## src/rtl/frame_sched.sv

```systemverilog
// Frame capture scheduler: picks one sensor frame in every N, gates its capture,
// then hands it to processing with a start/done handshake, counting dropped frames.
module frame_sched #(
    parameter int DIV_W = 3,
    parameter int CNT_W = 8
) (
    input  logic             iCLK,
    input  logic             iRST,
    input  logic             iFVAL,
    input  logic [DIV_W-1:0] iDIV,
    input  logic             iSTART,
    input  logic             iCONT,
    input  logic             iSTOP,
    input  logic             iPROC_DONE,
    output logic             oFrame_En,
    output logic             oProc_Start,
    output logic             oBusy,
    output logic [CNT_W-1:0] oCap_Cnt,
    output logic [CNT_W-1:0] oDrop_Cnt,
    output logic [1:0]       oDbg_State
);

    // Handshake: oProc_Start is a one-cycle pulse when a captured frame ends;
    // iPROC_DONE is a pulse accepted only in PROCESS, including the pulse cycle.
    typedef enum logic [1:0] {
        S_IDLE    = 2'd0,
        S_ARMED   = 2'd1,
        S_CAPTURE = 2'd2,
        S_PROCESS = 2'd3
    } state_t;

    localparam logic [DIV_W-1:0] ONE = DIV_W'(1);

    state_t           state_q, state_d;
    logic [DIV_W-1:0] skip_q, skip_d;
    logic [DIV_W-1:0] div_r;
    logic             mode_r;
    logic             fval_q;
    logic             sof, eof;
    logic             latch_cfg, cap_inc, drop_inc;

    assign sof        = iFVAL & ~fval_q;
    assign eof        = ~iFVAL & fval_q;
    assign oDbg_State = state_q;

    always_comb begin
        state_d   = state_q;
        skip_d    = skip_q;
        latch_cfg = 1'b0;
        cap_inc   = 1'b0;
        drop_inc  = 1'b0;
        case (state_q)
            S_IDLE: begin
                if (iSTART) begin
                    state_d   = S_ARMED;
                    skip_d    = '0;
                    latch_cfg = 1'b1;
                end
            end
            S_ARMED: begin
                if (sof) begin
                    if (skip_q == div_r - ONE) begin
                        state_d = S_CAPTURE;
                        skip_d  = '0;
                    end else begin
                        skip_d = skip_q + ONE;
                    end
                end
            end
            S_CAPTURE: begin
                if (eof) begin
                    state_d = S_PROCESS;
                    cap_inc = 1'b1;
                end
            end
            S_PROCESS: begin
                drop_inc = sof;
                if (iPROC_DONE) begin
                    if (mode_r) begin
                        state_d = S_ARMED;
                        skip_d  = '0;
                    end else begin
                        state_d = S_IDLE;
                    end
                end
            end
            default: state_d = S_IDLE;
        endcase
        // Abort overrides everything, including a same-cycle start or frame end.
        if (iSTOP) begin
            state_d   = S_IDLE;
            latch_cfg = 1'b0;
            cap_inc   = 1'b0;
        end
    end

    always_ff @(posedge iCLK or posedge iRST) begin
        if (iRST) begin
            state_q     <= S_IDLE;
            skip_q      <= '0;
            div_r       <= '0;
            mode_r      <= 1'b0;
            fval_q      <= 1'b0;
            oFrame_En   <= 1'b0;
            oProc_Start <= 1'b0;
            oBusy       <= 1'b0;
            oCap_Cnt    <= '0;
            oDrop_Cnt   <= '0;
        end else begin
            state_q     <= state_d;
            skip_q      <= skip_d;
            fval_q      <= iFVAL;
            oFrame_En   <= (state_d == S_CAPTURE);
            oProc_Start <= cap_inc;
            oBusy       <= (state_d != S_IDLE);
            if (latch_cfg) begin
                div_r  <= (iDIV == '0) ? ONE : iDIV;
                mode_r <= iCONT;
            end
            if (cap_inc)
                oCap_Cnt <= oCap_Cnt + CNT_W'(1);
            if (drop_inc && (oDrop_Cnt != {CNT_W{1'b1}}))
                oDrop_Cnt <= oDrop_Cnt + CNT_W'(1);
        end
    end

endmodule

```

## config.mk

```make
export PLATFORM = ihp-sg13g2
export DESIGN_NAME = frame_sched
export DESIGN_NICKNAME = d
export VERILOG_FILES = /design/src/rtl/frame_sched.sv
export SDC_FILE = /design/constraint.sdc
export NUM_CORES = 1
export LEC_CHECK = 0
export BUFFER_PORTS_ARGS = -buffer_cell sg13g2_buf_4
export CORE_MARGIN = 22
export CORE_UTILIZATION = 50
export CTS_BUF_LIST = sg13g2_buf_8
export CTS_CLUSTER_SIZE = 5
export DETAILED_ROUTE_END_ITERATION = 10
export PLACE_DENSITY_LB_ADDON = 0.05
export SLEW_MARGIN = 10
export SYNTH_ARGS = -nofsm -noshare
export SYNTH_HDL_FRONTEND = slang
export SYNTH_SLANG_ARGS = --single-unit
```

## constraint.sdc

```tcl
create_clock -name iCLK -period 1.1 [get_ports iCLK]
set_input_delay 0.33 -clock iCLK [delete_from_list [all_inputs] [get_ports iCLK]]
set_output_delay 0.33 -clock iCLK [all_outputs]
set_load 0.01 [all_outputs]
```

==> summary.txt, run 1 <==
Floorplanning
  – Chip Height: 115 microns
  – Full die area: 0.0132 sq mm
  – Tap cell count: 0
  – Core Area: 0.00480 sq mm
  – Die Wd: 115 microns
  – Row cnt: 18
  – Ports: 31
  – Initial Utilization: 52.4%

STA
  – Worst Tran Pin Value: 269 ps
  – Period utilization: 95.9%
  – Hold Fails Final Rpt: 0
  – Slew headroom: 89.3%
  – Fin. max-slew vios: 0
  – Worst hold slack: 265 ps
  – Final Critical Period: 1060 ps
  – Final Skew: 2.87 ps
  – F_max: 947 MHz
  – Max-fanout violation count: 0
  – Unrepaired setup endpoints after global routing: no
  – Setup-failing EPs final: 0

Final layout
  – N_diodes: 0
  – Commonest non-fill, non-tap cells in the layout: buf_4, dfrbpq_1, buf_1, inv_1, nand2_1
  – Non-filler cells, final: 203
  – Final Net Count: 212
  – Commonest non-fill, non-tap cell in the layout: buf_4
  – Layout cell share with drive strength beyond 1: 28.6%
  – P&R area growth vs syn: 34.8%

Critical path
  – Crit path max-delay cell type: nand3_1
  – Reg2reg path depth: 5
  – Critical Path Source Type: primary input
  – Most used cell along the critical path: buf_1
  – Worst EP arrival: 1100 ps
  – Crit path max fanout: 3
  – CP Buf/Inv Count: 3
  – CP Class: primary input to register
  – Worst endpoint required time: 1150 ps
  – Kind of cell with the highest combined delay on the critical path: simple AND/OR/NAND/NOR gates
  – Reg2reg start: skip_q[2]$_DFFE_PP0P_
  – R2r setup slk: 100 ps
  – Max incr delay on CP: 180 ps
  – Crit end category: register
  – FF-to-FF End: skip_q[0]$_DFFE_PP0P_
  – CP cell instances: buf_4 > nor2b_2 > nand3_1 > buf_1 > buf_1 > nor2_1 > mux2_1

Detailed routing
  – DR vias/cell: 5.66
  – TritonRoute pass-1 iters: 4
  – Vias: 1148
  – Post-route ant nets: 0
  – Drc violations: 0
  – Drt wl/cell: 22.7 microns
  – Metal2 WL: 2.67 mm
  – Total Wirelength: 4.60 mm
  – Drt initial violations: 63
  – Metal3 WL post-DR: 1.90 mm
  – Metal4 Wirelength: 32 microns

Min path
  – Hold_sp: iFVAL
  – Hold depth: 1
  – Hold Crit Class: primary input to register
  – Hold path endpoint: fval_q$_DFF_PP0_

Status
  – Status: finished, final reports clean

Clock network
  – CTS tree: done
  – CTS Sinks: 29
  – Skew-Pair Late Insertion Delay: 160 ps
  – H-tree levels: 3
  – CTS max path bufs: 2
  – Root buffer cell: buf_8
  – Clock slew at reported path FFs: 20 ps
  – TritonCTS Buffers: 9

Pwr
  – VDD IR max: 0.00989 V
  – Power Dens Cells: 788 mW/mm^2
  – Static leakage: 113 nW

Placed design
  – Placed Cells: 187
  – Detail Placement HPWL: 3.65 mm
  – Routability cong.: 0.478
  – I/O Buffers: 30

Yosys
  – Syn Area/Cell: 18.9 sq um
  – Synthesized instance count: 133
  – Synthesized flop and latch total: 29
  – Synth unique cells: 26
  – Post-Syn Area: 0.00252 sq mm
  – Yosys Warn Count: 1
  – Mapped Nets: 143
  – Seq/Total Area, Yosys: 56.5%

Global routing
  – Largest net degree at the start of global routing: 9
  – Vias in the first global route: 1157
  – First-pass GRT wire length: 7.44 mm
  – Overall fraction of global-route tracks in use: 5.32%
  – Antenna violations before repair: 0
  – Remaining Overflow, GRT: 0

Flow run
  – Max_cap viols: 0
==> per-layer routing <==
| metal | share of wire (%) | track usage, % | vias up |
|---|---|---|---|
| Metal5 | 0 | 0 | - |
| Metal4 | 0.70 | 0 | 0 |
| Metal3 | 41 | 7.66 | 9 |
| Metal2 | 58 | 14.5 | 514 |
| Metal1 | - | - | 625 |
==> synthesized netlist by cell type (all sizes together) <==
library cell / count / area [sq um]
a21oi: 6 / 54.4
o21ai: 6 / 54.4
nor3: 4 / 36.3
a221oi: 1 / 14.5
xnor2: 8 / 116
nand4: 7 / 76.2
or4: 3 / 45.4
nand2: 10 / 72.6
a21o: 1 / 12.7
dfrbpq: 29 / 1420
and3: 3 / 38.1
nor2: 10 / 76.2
inv: 10 / 54.4
and4: 2 / 29.0
nor4: 1 / 21.8
or2: 2 / 18.1
nand2b: 4 / 36.3
mux2: 6 / 109
buf: 1 / 23.6
and2: 1 / 9.07
xor2: 5 / 72.6
nor2b: 4 / 43.5
nand3: 9 / 81.6
==> report_power, final <==
part / switching (mW) / internal, mW
Combinational: 0.101 / 0.113
Clock: 0.299 / 0.606
Sequential: 0.0421 / 1.51
Total: 0.442 / 2.23
==> flip-flops by register name, indices dropped and copies added, names as in the netlist <==
signal,flops
oCap_Cnt,8
oDrop_Cnt,8
div_r,3
skip_q,3
oDbg_State,2
fval_q,1
mode_r,1
oBusy,1
oFrame_En,1
oProc_Start,1
==> logic make-up after synthesis <==
group / after synthesis / synth area share, %
AO/OA/AOI/OAI: 14 / 5.41
multiplexers: 6 / 4.33
XOR/XNOR: 13 / 7.50
buffers and inverters: 11 / 3.10
AND/OR/NAND/NOR: 60 / 23.2
flip-flops: 29 / 56.5
==> worst max-delay path by stage <==
stage	start	end	depth (start not counted)
after floorplan	iFVAL	oCap_Cnt[7]$_DFFE_PP0P_	5
after global placement	iFVAL	oDrop_Cnt[6]$_DFFE_PP0P_	6
after detailed placement	iFVAL	oDrop_Cnt[2]$_DFFE_PP0P_	6
after CTS	oCap_Cnt[2]$_DFFE_PP0P_	oCap_Cnt[7]$_DFFE_PP0P_	5
after global routing	iFVAL	oDrop_Cnt[3]$_DFFE_PP0P_	7
final	iFVAL	oDrop_Cnt[3]$_DFFE_PP0P_	7
==> through the flow <==
stage	power [mW]	utilization (%)	area (sq um)	setup TNS, ps	setup WS, ps
final	2.67	70.7	3390	0	44.6
after global routing	2.76	70.7	3390	0	0.720
after CTS	2.69	70.3	3370	0	16.4
after detailed placement	1.77	65.0	3120	-1050	-124
after global placement	1.76	65.0	3120	-561	-85.9
after floorplan	1.68	-	2520	-12.6	-7.52
==> cell type report <==
type                    count  area [sq um]
clock buffers               9           212
clock inverters             3          16.3
fillers                   227          1410
inverters                  10          54.4
multi-input cells          93          1020
flip-flops and latches     29          1430
repair buffers             59           659
==> what timing repair did <==
| action | CTS | global route |
|---|---|---|
| resized for setup | 3 | 6 |
| setup buffers | 3 | 1 |
| pin swaps | 4 | 10 |
| hold buffers | 0 | 0 |
| endpoints found under the setup margin | 1 | 6 |
(Power assumes the default switching activity.)
==> run 2, diff against run 1 <==
CELL_PAD_IN_SITES_DETAIL_PLACEMENT = 0   (was default)
CELL_PAD_IN_SITES_GLOBAL_PLACEMENT = 1   (was default)
CORE_UTILIZATION = 41   (was 50)
==> summary.txt, run 2 (same netlist as run 1, synthesis figures left out) <==
Status
  – Status: finished, final reports clean

Final layout
  – N_diodes: 0 (unchanged)
  – Commonest non-fill, non-tap cell in the layout: buf_4
  – Final Net Count: 213 (+0.47%)
  – Final Instance Area: 0.00340 sq mm (+0.21%)
  – Layout cell share with drive strength beyond 1: 27.5% (-1.1 points)
  – P&R area growth vs syn: 35.1%
  – Regs by FF count: oCap_Cnt: 8 flops, oDrop_Cnt: 8 flops
  – Commonest non-fill, non-tap cells in the layout: buf_4, dfrbpq_1, buf_1, inv_1, nand2_1
  – Layout Utilization: 57.5% (-13 points)
  – Fillers: 331 (+46%)

Clock network
  – Skew-Pair Late Insertion Delay: 170 ps (about the same)
  – CTS tree: done
  – Hold Buf Count CTS: 0 (unchanged)
  – H-tree levels: 3 (unchanged)
  – TritonCTS Buffers: 9 (unchanged)
  – Clock slew at reported path FFs: 20 ps (about the same)
  – CTS Sinks: 29 (unchanged)
  – Root buffer cell: buf_8
  – CTS max path bufs: 2 (unchanged)

Critical path
  – Worst endpoint required time: 1150 ps (about the same)
  – Crit path max-delay cell type: nor4_2
  – Kind of cell with the highest combined delay on the critical path: simple AND/OR/NAND/NOR gates
  – Most used cell along the critical path: buf_1
  – Max incr delay on CP: 220 ps (+40 ps)
  – Worst EP arrival: 1090 ps (about the same)
  – CP cell instances: nand4_1 > nor4_2 > buf_1 > buf_1 > nand3_1 > xnor2_1
  – CP Class: register to register
  – CP Buf/Inv Count: 2 (-1)
  – Critical Path Source Type: register
  – Crit end category: register
  – Crit path max fanout: 3 (unchanged)

Detailed routing
  – Post-route ant nets: 0 (unchanged)
  – TritonRoute pass-1 iters: 4 (unchanged)
  – Drc violations: 0 (unchanged)
  – Vias: 1082 (-5.7%)
  – Drt wl/cell: 21.8 microns (-4.0%)
  – DR vias/cell: 5.30 (-6.2%)
  – Drt initial violations: 52 (-17%)
  – Total Wirelength: 4.44 mm (-3.5%)

STA
  – Slew headroom: 92.9% (+3.7 points)
  – Final Skew: 1.88 ps (-0.990 ps)
  – Max-fanout violation count: 0 (unchanged)
  – Hold Fails Final Rpt: 0 (unchanged)
  – F_max: 958 MHz (+1.2%)
  – Setup-failing EPs final: 0 (unchanged)
  – Setup TNS: 0 ps (unchanged)
  – Fin. max-slew vios: 0 (unchanged)
  – Final Critical Period: 1040 ps (-12.1 ps)
  – Worst hold slack: 254 ps (-10.2 ps)
  – Worst Tran Pin Value: 178 ps (-91.7 ps)
  – Period utilization: 94.8% (-1.1 points)

Pwr
  – Net Sw Power: 0.447 mW (+1.2%)
  – Clock power share: 34.1% (+0.2 points)
  – Comb pwr share: 8.2% (+0.2 points)
  – VDD IR max: 0.00954 V (-3.6%)
  – Power Dens Cells: 789 mW/mm^2 (about the same)
  – Internal: 2.23 mW (+0.13%)
  – Power share of the sequential group: 57.7% (-0.4 points)
  – Net Sw Frac: 16.7% (+0.14 points)
  – Static leakage: 179 nW (+58%)

Floorplanning
  – Core Area: 0.00591 sq mm (+23%)
  – Ports: 31 (unchanged)
  – Die Wd: 122 microns (+6.4%)
  – Chip Height: 122 microns (+6.4%)
  – Full die area: 0.0150 sq mm (+13%)
  – Initial Utilization: 42.5% (-9.9 points)
  – Row cnt: 20 (+2)
  – Tap cell count: 0 (unchanged)

Global routing
  – Antenna violations before repair: 0 (unchanged)
  – Overall fraction of global-route tracks in use: 4.58% (-0.74 points)
  – Vias in the first global route: 1163 (+0.52%)
  – Remaining Overflow, GRT: 0 (unchanged)
  – Largest net degree at the start of global routing: 9 (unchanged)
  – First-pass GRT wire length: 6.99 mm (-6.0%)

Min path
  – Hold Crit Class: primary input to register

Placed design
  – Post-placement cell area: 0.00314 sq mm (+0.52%)
  – Routability cong.: 0.502 (+5.1%)
  – I/O Buffers: 30 (unchanged)
  – Detail Placement HPWL: 3.46 mm (-5.2%)

Flow run
  – Max_cap viols: 0 (unchanged)
==> run 2: cell types whose count changed in the layout (fill, tap and decap cells not counted) <==
cell	before	now
buf_4	30	31
dfrbpq_1	24	26
dfrbpq_2	5	3
nor2_1	8	9
nor2_2	2	1
==> run 2: power groups by stage <==
stage | Sequential [mW] | Clock, mW | Combinational [mW]
2_1_floorplan | 1.56 | 0 | 0.120
3_3_place_gp | 1.56 | 0 | 0.216
3_5_place_dp | 1.56 | 0 | 0.220
4_1_cts | 1.55 | 0.931 | 0.221
5_1_grt | 1.55 | 0.983 | 0.245
6_report | 1.55 | 0.914 | 0.221
==> run 2: final timing paths <==
path,cells after the start,endpoint,slack (ps),startpoint
min,1,fval_q$_DFF_PP0_,250,iFVAL
min reg2reg,1,oCap_Cnt[7]$_DFFE_PP0P_,290,oCap_Cnt[7]$_DFFE_PP0P_
max,6,oCap_Cnt[5]$_DFFE_PP0P_,60,oCap_Cnt[2]$_DFFE_PP0P_
min in group asynchronous,2,oCap_Cnt[7]$_DFFE_PP0P_,450,iRST
max reg2reg,6,oCap_Cnt[5]$_DFFE_PP0P_,60,oCap_Cnt[2]$_DFFE_PP0P_
max in group asynchronous,3,div_r[0]$_DFFE_PP0P_,430,iRST
==> run 2: final cells by class <==
type | instances | area (sq um) | area share, %
Timing Repair Buffer | 60 | 673 | 19.8
Sequential cell | 29 | 1430 | 41.9
Inverter | 10 | 54.4 | 1.60
Multi-Input combinational cell | 93 | 1020 | 29.9
Clock inverter | 3 | 16.3 | 0.480
Clock buffer | 9 | 212 | 6.24
==> run 2: metal layers <==
metal,global-route usage (%),vias up,wire length (microns)
Metal5,0,-,0
Metal4,0,0,16
Metal3,7.20,2,1950
Metal2,11.7,455,2470
Metal1,-,625,-
==> run 2: stage by stage <==
stage	std cells	setup slack, ps	power (mW)
2_1_floorplan	133	-7.52	1.68
3_3_place_gp	188	-96.7	1.77
3_5_place_dp	188	-146	1.78
4_1_cts	200	26.1	2.70
5_1_grt	204	-35.6	2.78
6_report	204	56.7	2.68
==> run 2: repair_timing <==
action / CTS / global route
endpoints found under the setup margin: 0 / 8
setup buffers: 0 / 4
resized for setup: 0 / 5
==> run 3, diff against run 2 <==
ABC_AREA = 1   (was default)
CORE_UTILIZATION = 40   (was 41)
==> summary.txt, run 3 <==
Yosys
  – Synth unique cells: 23 (-12%)
  – Post-Syn Area: 0.00263 sq mm (+4.3%)
  – Synthesized flop and latch total: 29 (unchanged)
  – Mapped Nets: 172 (+20%)
  – Share of the synthesized area in the top cell type: 54.1% (-2.3 points)
  – Dominant synthesized flop cell: dfrbpq_1
  – Post-synthesis xor/xnor area fraction: 8.85% (+1.3 points)
  – Count leader, synth: nand2_1
  – Synth top cells by count: nand2_1, dfrbpq_1, inv_1, o21ai_1, xnor2_1
  – Seq/Total Area, Yosys: 54.1% (-2.3 points)
  – Synthesized instance count: 162 (+22%)
  – Post-synthesis simple-gate area fraction: 24.7% (+1.5 points)
  – Mux cell area share after synthesis: 0.691% (-3.6 points)
  – Compound-cell area share of the yosys netlist: 6.91% (+1.5 points)
  – Largest family of logic cells by synthesized area: simple AND/OR/NAND/NOR gates
  – Synth area leaders: dfrbpq_1, nand2_1, xnor2_1, o21ai_1, inv_1
  – Synth area leader: dfrbpq_1
  – Yosys Warn Count: 1 (unchanged)
  – Syn Area/Cell: 16.2 sq um (-14%)

Pwr
  – Pwr Total: 2.90 mW (+8.0%)
  – Static leakage: 209 nW (+17%)
  – Power Dens Cells: 848 mW/mm^2 (+7.5%)
  – VDD IR max: 0.00719 V (-25%)

STA
  – Fin. max-slew vios: 0 (unchanged)
  – Final Skew: 1.76 ps (-0.120 ps)
  – Worst Tran Pin Value: 227 ps (+49.4 ps)
  – Max-fanout violation count: 0 (unchanged)
  – Unrepaired setup endpoints after global routing: no
  – Period utilization: 89.8% (-5.0 points)
  – Hold Fails Final Rpt: 0 (unchanged)
  – F_max: 1010 MHz (+5.6%)
  – Final Critical Period: 988 ps (-55.2 ps)
  – Worst hold slack: 268 ps (+13.2 ps)
  – Setup-failing EPs final: 0 (unchanged)
  – Setup ws final: 112 ps (+55.2 ps)
  – Slew headroom: 90.9% (-2.0 points)

Floorplanning
  – Ports: 31 (unchanged)
  – Chip Height: 125 microns (+2.2%)
  – Tap cell count: 0 (unchanged)
  – Die Wd: 125 microns (+2.2%)
  – Initial Utilization: 41.0% (-1.5 points)
  – Core Area: 0.00640 sq mm (+8.2%)
  – Full die area: 0.0156 sq mm (+4.4%)
  – Row cnt: 21 (+5.0%)

Placed design
  – Routability cong.: 0.515 (+2.6%)
  – I/O Buffers: 30 (unchanged)
  – Detail Placement HPWL: 3.47 mm (+0.41%)
  – Placement Setup Slack: -64.9 ps (+81.4 ps)
  – Post-placement cell area: 0.00318 sq mm (+1.6%)

Detailed routing
  – Vias: 1144 (+5.7%)
  – Drc violations: 0 (unchanged)
  – Drt initial violations: 41 (-21%)
  – Total Wirelength: 4.34 mm (-2.3%)
  – DR vias/cell: 5.27 (-0.60%)
  – Drt wl/cell: 20.0 microns (-8.2%)
  – Post-route ant nets: 0 (unchanged)
  – TritonRoute pass-1 iters: 4 (unchanged)

Critical path
  – Worst EP arrival: 1020 ps (-70 ps)
  – CP Class: register to register
  – Crit path max fanout: 5 (+2)
  – Crit end category: register
  – Worst endpoint required time: 1140 ps (about the same)
  – Critical Path Source Type: register

Global routing
  – Metal2 Use GR: 9.33% (-2.4 points)
  – GR Util Metal3: 7.73% (+0.53 points)
  – Remaining Overflow, GRT: 0 (unchanged)
  – GRT busiest layer: Metal2
  – Antenna violations before repair: 0 (unchanged)
  – Overall fraction of global-route tracks in use: 4.23% (-0.36 points)
  – Vias in the first global route: 1221 (+5.0%)
  – Metal4 Use GR: 0% (unchanged)
  – Largest net degree at the start of global routing: 9 (unchanged)
  – First-pass GRT wire length: 7.19 mm (+2.8%)

Final layout
  – Layout Utilization: 53.4% (-4.1 points)
  – Regs by FF count: oCap_Cnt: 8 flops, oDrop_Cnt: 8 flops
  – Fillers: 356 (+7.6%)
  – Commonest non-fill, non-tap cell in the layout: nand2_1
  – P&R area growth vs syn: 30.1%
  – N_diodes: 0 (unchanged)
  – Final Instance Area: 0.00342 sq mm (+0.48%)
  – Layout cell share with drive strength beyond 1: 28.1% (+0.66 points)
  – Final Net Count: 226 (+6.1%)
  – Commonest non-fill, non-tap cells in the layout: nand2_1, buf_4, dfrbpq_1, inv_1, o21ai_1

Clock network
  – H-tree levels: 3 (unchanged)
  – Skew-Pair Late Insertion Delay: 160 ps (about the same)
  – CTS tree: done
  – TritonCTS Buffers: 9 (unchanged)
  – Hold Buf Count CTS: 0 (unchanged)
  – Clock slew at reported path FFs: 20 ps (about the same)
  – CTS Sinks: 29 (unchanged)
  – Root buffer cell: buf_8
  – CTS max path bufs: 2 (unchanged)

Flow run
  – Max_cap viols: 0 (unchanged)

Min path
  – Hold Crit Class: primary input to register

Status
  – Status: finished, final reports clean
## run 3: cell count changes after synthesis, moves of 3 or more
cell	delta
and3_1	-3
inv_1	+10
mux2_1	-5
nand2_1	+24
nand2_2	+6
nand4_1	-6
o21ai_1	+9
xnor2_1	+3
## run 3: per-layer routing
metal	share of wire, %	vias up	routed length (microns)
Metal5	0	-	0
Metal4	0.25	0	11
Metal3	50	4	2150
Metal2	50	492	2180
Metal1	-	648	-
## run 3: final timing paths
path	startpoint	endpoint	slack [ps]	cells after the start
min reg2reg	oCap_Cnt[7]$_DFFE_PP0P_	oCap_Cnt[7]$_DFFE_PP0P_	280	1
max	oDrop_Cnt[1]$_DFFE_PP0P_	oDrop_Cnt[1]$_DFFE_PP0P_	110	7
max reg2reg	oDrop_Cnt[1]$_DFFE_PP0P_	oDrop_Cnt[1]$_DFFE_PP0P_	110	7
min	iFVAL	fval_q$_DFF_PP0_	270	1
min in group asynchronous	iRST	oCap_Cnt[7]$_DFFE_PP0P_	470	3
max in group asynchronous	iRST	skip_q[0]$_DFFE_PP0P_	420	3
## run 3: layout make-up
class	instances	area [sq um]	area share, %
Timing Repair Buffer	43	559	16.4
Inverter	22	123	3.61
Sequential cell	29	1420	41.7
Clock buffer	9	212	6.21
Clock inverter	3	16.3	0.478
Multi-Input combinational cell	111	1080	31.7
## run 3: worst max-delay path, cell delays in order, from the launching register on
cell and delay [ps]:
dfrbpq_1 230, nand3_1 150, nor3_2 100, nand3_1 100, nand2_2 80, buf_4 110
nand2_1 50, o21ai_1 40
## run 3: kinds of logic (layout without fill, tap and decap cells)
group                     count (synthesis)  in the layout
and+or+nand+nor                          74             74
DFF                                      29             29
buffers and inverters                    22             77
AOI/OAI and AO/OA                        20             20
xor gates and xnor gates                 16             16
muxes                                     1              1
## run 3: report_power, final
group / internal, mW / total, mW / switching [mW]
combinational: 0.167 / 0.347 / 0.180
clock: 0.606 / 0.912 / 0.306
sequential: 1.56 / 1.64 / 0.0751
## run 3: what timing repair did
item | 4_1_cts | 5_1_grt
endpoints found under the setup margin | 0 | 1
hold endpoints to repair | 0 | 0
gates resized for setup | 0 | 2
setup buffers | 0 | 0
## run 3: per-stage QoR
step                      cells  setup TNS [ps]
after floorplan             162               0
after global placement      205           -5.08
after detailed placement    205           -66.7
after CTS                   217               0
after global routing        217               0
final                       217               0
